[config.mk]
export PLATFORM = asap7
export DESIGN_NAME = flop_mult_pipe
export DESIGN_NICKNAME = d
export VERILOG_FILES = /design/src/rtl/flop_mult_pipe.sv
export SDC_FILE = /design/constraint.sdc
export NUM_CORES = 1
export LEC_CHECK = 0
export BUFFER_PORTS_ARGS = -buffer_cell BUFx3_ASAP7_75t_R
export CAP_MARGIN = 20
export CORE_ASPECT_RATIO = 1.75
export CORE_MARGIN = 2
export CORE_UTILIZATION = 47
export CORNER = TC
export CTS_BUF_LIST = BUFx4_ASAP7_75t_R BUFx8_ASAP7_75t_R
export DETAILED_ROUTE_END_ITERATION = 6
export GPL_TIMING_DRIVEN = 0
export PLACE_DENSITY = 0.65
export SYNTH_ARGS = -nofsm -noshare
export SYNTH_HDL_FRONTEND = slang
export SYNTH_SLANG_ARGS = --single-unit
[constraint.sdc]
# times in ps, capacitances in fF
create_clock -name clk -period 1248 [get_ports clk]
set_input_delay 187.2 -clock clk [delete_from_list [all_inputs] [get_ports clk]]
set_output_delay 187.2 -clock clk [all_outputs]
set_load 1 [all_outputs]
[src/rtl/flop_mult_pipe.sv]
// flop_mult_pipe: three-stage pipelined small-float multiplier.
// The word layout is {sign, mant[MANT_W-1:0], exp[EXP_W-1:0]}.
// The value is (-1)^sign * mant/2^(MANT_W-1) * 2^exp, and exp is two's complement.
// Stage 1 multiplies. Stage 2 normalises on the leading one. Stage 3 range-checks and packs.
// All stages advance together on adv = !out_valid || out_ready.
module flop_mult_pipe #(
    parameter int MANT_W = 8,
    parameter int EXP_W  = 4
) (
    input  logic                      clk,
    input  logic                      reset,
    input  logic                      in_valid,
    output logic                      in_ready,
    input  logic [MANT_W+EXP_W:0]     one,
    input  logic [MANT_W+EXP_W:0]     other,
    output logic                      out_valid,
    input  logic                      out_ready,
    output logic [MANT_W+EXP_W:0]     result,
    output logic                      ovf,
    output logic                      unf
);

    localparam int W   = 1 + MANT_W + EXP_W;
    localparam int PW  = 2 * MANT_W;       // raw product width
    localparam int EW  = EXP_W + 2;        // internal exponent width, wide enough for lz adjust
    localparam int LZW = (PW > 1) ? $clog2(PW) : 1;

    // Representable exponent range of the output word, in internal width
    localparam logic [EW-1:0]    E_MAX     = EW'(2 ** (EXP_W - 1) - 1);
    localparam logic [EW-1:0]    E_MIN     = EW'(-(2 ** (EXP_W - 1)));
    localparam logic [EXP_W-1:0] EXP_FIELD_MAX = EXP_W'(2 ** (EXP_W - 1) - 1);

    // Operand field extraction
    logic              sign_a, sign_b;
    logic [MANT_W-1:0] mant_a, mant_b;
    logic [EXP_W-1:0]  exp_a, exp_b;

    assign sign_a = one[W-1];
    assign sign_b = other[W-1];
    assign mant_a = one[EXP_W +: MANT_W];
    assign mant_b = other[EXP_W +: MANT_W];
    assign exp_a  = one[EXP_W-1:0];
    assign exp_b  = other[EXP_W-1:0];

    // Single advance enable: a stalled output freezes the whole pipe
    logic adv;
    assign adv      = !out_valid || out_ready;
    assign in_ready = adv;

    // ---------------- Stage 1: multiply ----------------
    logic              s1_valid_reg;
    logic              s1_sign_reg;
    logic              s1_zero_reg;
    logic [PW-1:0]     s1_prod_reg;
    logic [EW-1:0]     s1_exp_reg;

    logic [PW-1:0]     prod_next;
    logic [EW-1:0]     exp_sum_next;

    // Full-width product and sign-extended exponent sum
    always_comb begin
        prod_next    = PW'(mant_a) * PW'(mant_b);
        exp_sum_next = {{2{exp_a[EXP_W-1]}}, exp_a} + {{2{exp_b[EXP_W-1]}}, exp_b};
    end

    // Stage 1 register: capture the product and the exponent sum on advance
    always_ff @(posedge clk) begin
        if (reset) begin
            s1_valid_reg <= 1'b0;
            s1_sign_reg  <= 1'b0;
            s1_zero_reg  <= 1'b0;
            s1_prod_reg  <= '0;
            s1_exp_reg   <= '0;
        end else if (adv) begin
            s1_valid_reg <= in_valid;
            s1_sign_reg  <= sign_a ^ sign_b;
            s1_zero_reg  <= (mant_a == '0) || (mant_b == '0);
            s1_prod_reg  <= prod_next;
            s1_exp_reg   <= exp_sum_next;
        end
    end

    // ---------------- Stage 2: normalise ----------------
    logic              s2_valid_reg;
    logic              s2_sign_reg;
    logic              s2_zero_reg;
    logic [MANT_W-1:0] s2_mant_reg;
    logic [EW-1:0]     s2_exp_reg;

    logic [LZW-1:0]    lz;
    logic [PW-1:0]     prod_shift;
    logic [MANT_W-1:0] mant_norm;
    logic [EW-1:0]     exp_norm;

    // Leading-zero count: scanning upward lets the highest set bit win.
    // A zero product leaves lz at 0, which is harmless because the zero flag overrides it.
    always_comb begin
        lz = '0;
        for (int i = 0; i < PW; i++) begin
            if (s1_prod_reg[i]) begin
                lz = LZW'(PW - 1 - i);
            end
        end
        prod_shift = s1_prod_reg << lz;
        mant_norm  = MANT_W'(prod_shift >> MANT_W);
        // The binary point sits after bit PW-2 of the product, hence the +1
        exp_norm   = s1_exp_reg + EW'(1) - EW'(lz);
    end

    // Stage 2 register: normalised mantissa (truncated) and adjusted exponent
    always_ff @(posedge clk) begin
        if (reset) begin
            s2_valid_reg <= 1'b0;
            s2_sign_reg  <= 1'b0;
            s2_zero_reg  <= 1'b0;
            s2_mant_reg  <= '0;
            s2_exp_reg   <= '0;
        end else if (adv) begin
            s2_valid_reg <= s1_valid_reg;
            s2_sign_reg  <= s1_sign_reg;
            s2_zero_reg  <= s1_zero_reg;
            s2_mant_reg  <= mant_norm;
            s2_exp_reg   <= exp_norm;
        end
    end

    // ---------------- Stage 3: range check and pack ----------------
    logic             out_valid_reg;
    logic [W-1:0]     result_reg;
    logic             ovf_reg;
    logic             unf_reg;

    logic [W-1:0]     result_next;
    logic             ovf_next;
    logic             unf_next;

    // Zero outranks the range checks, so zero operands never raise a flag
    always_comb begin
        result_next = {s2_sign_reg, s2_mant_reg, s2_exp_reg[EXP_W-1:0]};
        ovf_next    = 1'b0;
        unf_next    = 1'b0;
        if (s2_zero_reg) begin
            result_next = '0;
        end else if ($signed(s2_exp_reg) > $signed(E_MAX)) begin
            result_next = {s2_sign_reg, {MANT_W{1'b1}}, EXP_FIELD_MAX};
            ovf_next    = 1'b1;
        end else if ($signed(s2_exp_reg) < $signed(E_MIN)) begin
            result_next = '0;
            unf_next    = 1'b1;
        end
    end

    // Output register: holds its value while the consumer stalls
    always_ff @(posedge clk) begin
        if (reset) begin
            out_valid_reg <= 1'b0;
            result_reg    <= '0;
            ovf_reg       <= 1'b0;
            unf_reg       <= 1'b0;
        end else if (adv) begin
            out_valid_reg <= s2_valid_reg;
            result_reg    <= result_next;
            ovf_reg       <= ovf_next;
            unf_reg       <= unf_next;
        end
    end

    assign out_valid = out_valid_reg;
    assign result    = result_reg;
    assign ovf       = ovf_reg;
    assign unf       = unf_reg;

endmodule

# After elaboration in Yosys (flattened, before gate mapping)
# Cells that the tools add are included.
[totals]
ff_bits = 58
latch_bits = 0
mem_bits_rw = 0
mem_bits_ro = 0
in_bits = 30
out_inout_bits = 17
n_memories = 0
[op_classes]
addsub = 3
multipliers = 1
n_div = 0
n_lt_le_gt_ge = 2
n_eq_ne = 0
shift = 1
mux = 24
bitwise_logic = 1
reduce_logical = 5
[op_table]
columns = ["operator", "count"]
rows = [
  ["2-to-1 mux 4 bit", 16],
  ["2-to-1 mux 13 bit", 3],
  ["logical NOT 8 bit", 2],
  ["multiplier 8 x 8 -> 16 bit", 1],
  ["left shift 16 x 4 -> 16 bit", 1],
  ["adder 6 x 1 -> 6 bit (second input constant)", 1],
  ["> comparator 6 x 4 -> 1 bit (second input constant)", 1],
  ["less-than comparator 6 x 4 -> 1 bit (second input constant)", 1],
  ["subtractor 6 x 4 -> 6 bit", 1],
  ["adder 4 x 4 -> 5 bit", 1],
  ["2-to-1 mux 1 bit", 5],
  ["logical OR 1 bit", 2],
  ["logical NOT 1 bit", 1],
  ["bitwise XOR 1 bit", 1],
]

# Logic depth before layout (Yosys ltp)
# Gate-level depths: netlist (run 1).
[depth]
ltp_word = 17
ltp_mapped = 20
depth_no_buf = 19

# Worst setup path after synthesis (run 1)
# OpenSTA, ideal clock, no wires.
[synth_path]
path_type = "input to register"
startpoint = "input port one[5]"
endpoint = "register s1_prod_reg[15]"
setup_time_ps = 20.3
arrival_time_ps = 818.3
path_slack_ps = 409.4
cell_stages = 20
path_buffers = 1
cell_sequence = "BUFx2 > AND2x2 > AND3x1 > FAx1 > XOR2x2 > FAx1 > INVx1 > FAx1 > INVx1 > FAx1 > INVx1 > FAx1 > MAJx2 > OA221x2 > AO221x1 > OA211x2 > OR4x1 > MAJx2 > OA211x2 > AOI211x1"
[synth_between]
elab_chain_len = 1
[synth_lines]
columns = ["element", "line_no", "source"]
rows = [
  ["from (decl)", "14", "input logic [MANT_W+EXP_W:0] one,"],
  ["multiplier 8 x 8 -> 16 bit", "62", "prod_next = PW'(mant_a) * PW'(mant_b);"],
  ["to (signal assigned)", "78", "s1_prod_reg <= prod_next;"],
  ["to (decl)", "54", "logic [PW-1:0] s1_prod_reg;"],
]
# No other way between the ends.
# A chain may end at the register's enable or synchronous reset.

# Worst setup path in the final report (run 1)
[layout_path]
startpoint = "input port one[4]"
endpoint = "register s1_prod_reg[15]"
# Same word-level chain as after synthesis.

==> load_flow_metrics.sql, run 1 <==
INSERT INTO impl_metrics (metric_group, metric, value, unit) VALUES
('status', 'run_status', 'complete, no violations', ''),
('worst_setup_path', 'r2r_cells', '11', ''),
('drt', 'firstDrtPassIters', '4', ''),
('floorplan', 'coreArea', '173', 'µm²'),
('synth', 'syn-mean-instance-area', '0.119', 'µm²'),
('timing', 'final-setup-viol-count', '0', ''),
('placed_design', 'place_congestion', '0.663', ''),
('clock_network', 'clock_path_buffers', '2', ''),
('synth', 'ys_seq_area_share', '19.9', '%'),
('power', 'power_leakage', '71.9', 'nW'),
('worst_hold_path', 'hold-path-endpoint', 'out_valid', ''),
('synth', 'post-synth-top-area-cell', 'DFFHQNx1', ''),
('worst_setup_path', 'r2r-start', 's1_prod_reg[13]', ''),
('global_route', 'grt_use_total', '7.40', '%'),
('timing', 'final_critical_path_required_period', '830', 'ps'),
('drt', 'drcViolationCount', '0', ''),
('worst_hold_path', 'hold_path_startpoint', 's2_valid_reg', ''),
('placed_design', 'placement.cell_area', '90.5', 'µm²'),
('drt', 'detail_route.wirelength', '1.82', 'mm'),
('worst_setup_path', 'timing.reg2reg.setup_slack', '779', 'ps'),
('drt', 'm3_length', '1.12', 'mm'),
('global_route', 'grt_max_degree', '11', ''),
('finish', 'layout-drive-gt1-share', '45.4', '%'),
('timing', 'fin_skew', '4.36', 'ps'),
('global_route', 'first_global_vias', '5973', ''),
('floorplan', 'die-height', '21.6', 'µm'),
('synth', 'synth_nets', '769', ''),
('clock_network', 'cts.sinks', '57', ''),
('finish', 'n_antenna_cell', '0', ''),
('drt', 'm4WireLength', '98', 'µm'),
('floorplan', 'io_pins', '47', ''),
('timing', 'maxClockFrequency', '1200', 'MHz'),
('synth', 'synth_flop_cell', 'DFFHQNx1', ''),
('timing', 'finalCritPeriodShare', '66.5', '%'),
('worst_hold_path', 'hold_depth', '1', ''),
('worst_setup_path', 'cp_data_arrival_time', '875', 'ps'),
('worst_setup_path', 'setup.worst_path.class', 'primary input to register', ''),
('finish', 'final_area', '92.0', 'µm²'),
('drt', 'route.detailed.wl_per_inst', '2.06', 'µm'),
('placed_design', 'io_buffers', '39', ''),
('timing', 'report.final.hold_viol_count', '0', ''),
('timing', 'rsz_0062_raised_after_global_routing', 'false', ''),
('worst_hold_path', 'worst_hold_path_type', 'register to register', ''),
('clock_network', 'cts_tree', 'built', ''),
('worst_setup_path', 'rr_endpoint', 's2_exp_reg[5]', ''),
('drt', 'detail_route.iter0.violations', '173', ''),
('placed_design', 'place_hpwl', '1.54', 'mm'),
('synth', 'synth_area', '83.4', 'µm²'),
('synth', 'postSynth.asyncResetShare', '0', '%'),
('drt', 'avgViaCountPerCell', '6.81', ''),
('worst_setup_path', 'cp-end-kind', 'register', ''),
('clock_network', 'cts.htree.levels', '3', ''),
('worst_setup_path', 'worst-path-max-fanout', '10', ''),
('floorplan', 'starting_density_of_the_core', '48.3', '%'),
('clock_network', 'clk_pin_slew', '20', 'ps'),
('clock_network', 'cts_repair_resize_count', '0', ''),
('floorplan', 'row_count', '64', ''),
('synth', 'synth_warnings', '1', ''),
('finish', 'utilization', '53.3', '%'),
('power', 'ir_drop', '0.00162', 'V'),
('run', 'max-cap-violations', '0', ''),
('synth', 'syn-instance-count', '700', ''),
('worst_setup_path', 'worst_ep_required_time', '1293', 'ps'),
('timing', 'actual_slew_at_the_worst_max_slew_pin', '157', 'ps'),
('finish', 'layout_area_growth_over_synthesis', '10.3', '%'),
('synth', 'netlist-cell-type-count', '43', ''),
('synth', 'synthDominantCellAreaShare', '19.9', '%'),
('synth', 'synth_seq_cells', '57', ''),
('global_route', 'global_route_wire_length_before_repair', '2.90', 'mm'),
('floorplan', 'die-width', '14.1', 'µm'),
('finish', 'layout.nets', '819', '');
==> cells in the final DEF, fill, tap and decap left out, types with 2 or more instances in the layout <==
cell type,Yosys,final
AND2x2,80,80
AND3x1,23,23
AND4x1,7,7
AND5x1,2,2
AO211x2,2,2
AO21x1,32,32
AO221x1,9,9
AO22x1,2,2
AO31x2,2,2
AOI211x1,13,13
AOI21x1,12,12
BUFx2,38,38
BUFx3,4,43
BUFx4,0,10
DFFHQNx1,57,57
FAx1,39,39
INVx1,94,94
INVx2,2,6
INVx4,0,2
MAJx2,12,12
NAND2x1,43,43
NAND3x1,2,2
NOR2x1,38,38
NOR3x1,3,3
OA211x2,41,41
OA21x2,37,37
OA22x2,2,2
OA31x2,4,4
OA33x2,2,2
OAI21x1,6,6
OAI22x1,2,2
OR2x2,8,8
OR3x1,13,13
OR4x1,9,9
OR5x1,5,5
XNOR2x2,35,35
XOR2x2,12,12
==> logic make-up after synthesis <==
logic type,after synthesis,synth area share [%]
xor+xnor,47,9.04
compound gates,168,24.5
fa+ha+maj,51,11.4
buf+inv,140,9.13
flops,57,19.9
simple gates,237,26.0
==> report_power, final <==
group | internal (mW) | switching (mW) | total (mW)
sequential | 0.0824 | 0.0141 | 0.0965
combinational | 0.174 | 0.161 | 0.335
clock | 0.0158 | 0.0209 | 0.0367
total | 0.272 | 0.196 | 0.468
==> routing by layer <==
layer	vias to the layer above	part of all wire [%]	GRT usage, %
M4	47	5.4	1.54
M5	0	3.3	2.24
M7	-	0	0.0186
M1	2359	-	-
M6	0	0	0
M3	261	62	19.4
M2	3346	30	11.7
==> layout make-up <==
class / count / area [µm²] / area share [%]
Multi-Input combinational cell: 503 / 59.2 / 64.3
Sequential cell: 57 / 16.6 / 18.1
Inverter: 96 / 4.23 / 4.60
Tap cell: 128 / 3.73 / 4.06
Timing Repair Buffer: 39 / 3.41 / 3.71
Buffer: 44 / 3.38 / 3.68
Clock buffer: 10 / 1.02 / 1.11
Clock inverter: 6 / 0.408 / 0.444
==> through the flow <==
| step | setup slack (ps) | power [mW] | instances |
|---|---|---|---|
| after CTS | 414 | 0.468 | 883 |
| after global routing | 385 | 0.486 | 883 |
| after floorplan | 409 | 0.395 | 700 |
| after detailed placement | 348 | 0.433 | 867 |
| after global placement | 358 | 0.429 | 867 |
| final | 418 | 0.468 | 883 |
==> worst max path at each step <==
stage | end | slack (ps) | depth (start not counted) | startpoint
6_report | s1_prod_reg[15] | 418 | 18 | one[4]
3_3_place_gp | s1_prod_reg[15] | 358 | 18 | one[4]
5_1_grt | s1_prod_reg[15] | 385 | 18 | one[4]
3_5_place_dp | s1_prod_reg[15] | 348 | 18 | one[4]
2_1_floorplan | s1_prod_reg[15] | 409 | 20 | one[5]
4_1_cts | s1_prod_reg[15] | 414 | 18 | one[4]
==> critical path, stage by stage <==
cell,delay [ps]
BUFx3,20
BUFx2,37
AND2x2,32
FAx1,42
INVx1,21
FAx1,46
INVx1,22
FAx1,43
INVx1,20
FAx1,114
MAJx2,57
OA221x2,34
AO221x1,37
OA211x2,41
OR4x1,43
MAJx2,31
OA211x2,32
AOI211x1,15
Note: power is estimated with default switching activity, not from simulation.
==> run 2, diff against run 1 <==
--- a/config.mk
+++ b/config.mk
@@ -14,7 +14,7 @@
 export CTS_BUF_LIST = BUFx4_ASAP7_75t_R BUFx8_ASAP7_75t_R
 export DETAILED_ROUTE_END_ITERATION = 6
 export GPL_TIMING_DRIVEN = 0
-export PLACE_DENSITY = 0.65
+export PLACE_DENSITY = 0.67
 export SYNTH_ARGS = -nofsm -noshare
 export SYNTH_HDL_FRONTEND = slang
 export SYNTH_SLANG_ARGS = --single-unit
==> constraint.sdc (replaced) <==
# times in ps, capacitances in fF
create_clock -name clk -period 720 [get_ports clk]
set_input_delay 108 -clock clk [delete_from_list [all_inputs] [get_ports clk]]
set_output_delay 108 -clock clk [all_outputs]
set_load 1 [all_outputs]
==> load_flow_metrics.sql, run 2 (synthesis gave the netlist of run 1 again) <==
INSERT INTO impl_metrics (metric_group, metric, value, unit) VALUES
('timing', 'setup_slack', '26.0', 'ps'),
('power', 'power_leakage', '74.8', 'nW'),
('timing', 'fin_skew', '3.80', 'ps'),
('finish', 'register_area', '16.6', 'µm²'),
('worst_setup_path', 'crit_chain', 'BUFx3 > BUFx6f > AND2x4 > FAx1 > XOR2x2 > FAx1 > INVx1 > FAx1 > INVx1 > FAx1 > MAJx2 > OA221x2 > AO221x1 > OA211x2 > OR4x1 > MAJx2 > OA211x2 > AOI211x1', ''),
('drt', 'drcViolationCount', '0', ''),
('global_route', 'global_route_wire_length_before_repair', '2.88', 'mm'),
('drt', 'detail_route.iter0.violations', '125', ''),
('clock_network', 'insertion_delay', '62', 'ps'),
('global_route', 'm3_usage', '18.9', '%'),
('worst_setup_path', 'cp_slowest_stage_delay', '64', 'ps'),
('timing', 'finalCritPeriodShare', '96.4', '%'),
('finish', 'final_area', '93.9', 'µm²'),
('global_route', 'grt-busiest-layer', 'M3', ''),
('finish', 'number_of_flip_flops_under_the_largest_register_name', '16', ''),
('timing', 'report.final.hold_viol_count', '0', ''),
('global_route', 'grt_util_m2', '11.3', '%'),
('power', 'ir_drop', '0.00318', 'V'),
('drt', 'dr_total_vias', '6067', ''),
('drt', 'route.detailed.wl_per_inst', '2.03', 'µm'),
('finish', 'layout_area_growth_over_synthesis', '12.6', '%'),
('power', 'power_consumption', '0.834', 'mW'),
('finish', 'finish.cell_count_without_fillers', '892', ''),
('timing', 'final_critical_path_required_period', '694', 'ps'),
('worst_setup_path', 'cp_common_cell', 'FAx1', ''),
('finish', 'layout.nets', '828', ''),
('timing', 'actual_slew_at_the_worst_max_slew_pin', '156', 'ps'),
('floorplan', 'row_count', '64', ''),
('worst_setup_path', 'timing.critical_path.slowest_stage_cell', 'FAx1', ''),
('floorplan', 'dieArea', '304', 'µm²'),
('drt', 'detail_route.wirelength', '1.81', 'mm'),
('finish', 'filler_cells_inserted', '953', ''),
('placed_design', 'dp_cells', '867', ''),
('clock_network', 'clk_pin_slew', '19', 'ps'),
('global_route', 'grt_util_m4', '1.75', '%'),
('floorplan', 'io_pins', '47', ''),
('placed_design', 'place_congestion', '0.662', ''),
('drt', 'avgViaCountPerCell', '6.80', ''),
('finish', 'n_antenna_cell', '0', ''),
('floorplan', 'die-height', '21.6', 'µm'),
('worst_setup_path', 'cp_data_arrival_time', '739', 'ps'),
('timing', 'timing_max_transition_violations_final', '0', ''),
('run', 'max-cap-violations', '0', ''),
('timing', 'final-setup-viol-count', '0', ''),
('placed_design', 'place_worst_setup_slack', '-83.6', 'ps'),
('global_route', 'grt_max_degree', '11', ''),
('finish', 'multiInputGateArea', '59.5', 'µm²'),
('timing', 'maxClockFrequency', '1440', 'MHz'),
('clock_network', 'clk_root_buffer_cell', 'BUFx4', ''),
('clock_network', 'cts_repair_resize_count', '0', ''),
('placed_design', 'placement.cell_area', '91.4', 'µm²'),
('status', 'run_status', 'complete, no violations', ''),
('worst_setup_path', 'cp-end-kind', 'register', ''),
('worst_setup_path', 'worst_ep_required_time', '765', 'ps'),
('worst_hold_path', 'worst_hold_path_type', 'register to register', ''),
('finish', 'mostFrequentLayoutCell', 'INVx1', ''),
('power', 'cell_pwr_density', '8890', 'nW/µm²'),
('placed_design', 'io_buffers', '39', ''),
('timing', 'slew-limit-headroom', '51.1', '%'),
('clock_network', 'cts.sinks', '57', ''),
('finish', 'layout_common_cells', 'INVx1, AND2x2, DFFHQNx1, BUFx3, NAND2x1', ''),
('global_route', 'grt_remaining_overflow', '0', ''),
('floorplan', 'starting_density_of_the_core', '48.3', '%'),
('drt', 'firstDrtPassIters', '4', ''),
('clock_network', 'cts.htree.levels', '3', ''),
('floorplan', 'die-width', '14.1', 'µm'),
('timing', 'setup_total_negative_slack', '0', 'ps'),
('worst_setup_path', 'worst-path-max-fanout', '10', ''),
('clock_network', 'post_cts_hold_buffer_count', '0', ''),
('timing', 'rsz_0062_raised_after_global_routing', 'false', ''),
('worst_setup_path', 'setup.worst_path.class', 'primary input to register', ''),
('clock_network', 'cts_tree', 'built', ''),
('placed_design', 'place_hpwl', '1.53', 'mm'),
('global_route', 'first_global_vias', '6003', ''),
('floorplan', 'coreArea', '173', 'µm²'),
('worst_setup_path', 'category_of_the_worst_setup_path_launch_point', 'primary input', ''),
('clock_network', 'cts_buffers', '9', ''),
('finish', 'layout-drive-gt1-share', '46.2', '%'),
('global_route', 'grt_use_total', '7.29', '%'),
('clock_network', 'clock_path_buffers', '2', ''),
('drt', 'final_antenna_net_count', '0', '');
==> run 2: timing repair <==
action | CTS | global route
endpoints found under the hold margin | 0 | 0
pin swaps | 3 | 5
endpoints found under the setup margin | 2 | 3
setup buffers | 3 | 6
==> run 2: final cells by class <==
type	count	area share [%]
timing repair buffer	48	4.47
multi-input combinational	503	63.3
inverter	96	4.50
buffer	44	4.18
clock inverter	2	0.155
tap	128	3.98
clock buffer	14	1.68
sequential	57	17.7
==> run 2: metrics by stage <==
stage                     hold slack [ps]  utilization (%)
after floorplan                      54.4                -
after global placement               60.8             52.9
after detailed placement             60.6             52.9
after CTS                            59.5             54.1
after global routing                 62.8             54.4
final                                59.0             54.4
==> run 2: routing by layer <==
layer	vias up	routed length, µm
M1	2376	-
M2	3375	518
M3	252	1110
M4	56	106
M5	4	63
M6	4	1
M7	-	8
==> run 2: worst paths after layout <==
kind                      to  slack (ps)       startpoint  depth (start not counted)
max          s1_prod_reg[15]          26         other[6]                         18
min                out_valid          59     s2_valid_reg                          1
max reg2reg    s2_exp_reg[5]         261  s1_prod_reg[13]                         11
min reg2reg        out_valid          59     s2_valid_reg                          1
==> run 2: power by group <==
group / total [mW] / internal [mW] / switching [mW]
registers: 0.167 / 0.143 / 0.0243
clock network: 0.0739 / 0.0399 / 0.0340
logic: 0.593 / 0.312 / 0.281
==> run 2: worst max-delay path, delay by kind of cell <==
family          cells  cell delay [ps]
xor+xnor            1               50
simple gates        2               62
fa+ha+maj           6              271
compound gates      5              154
buf+inv             4               90
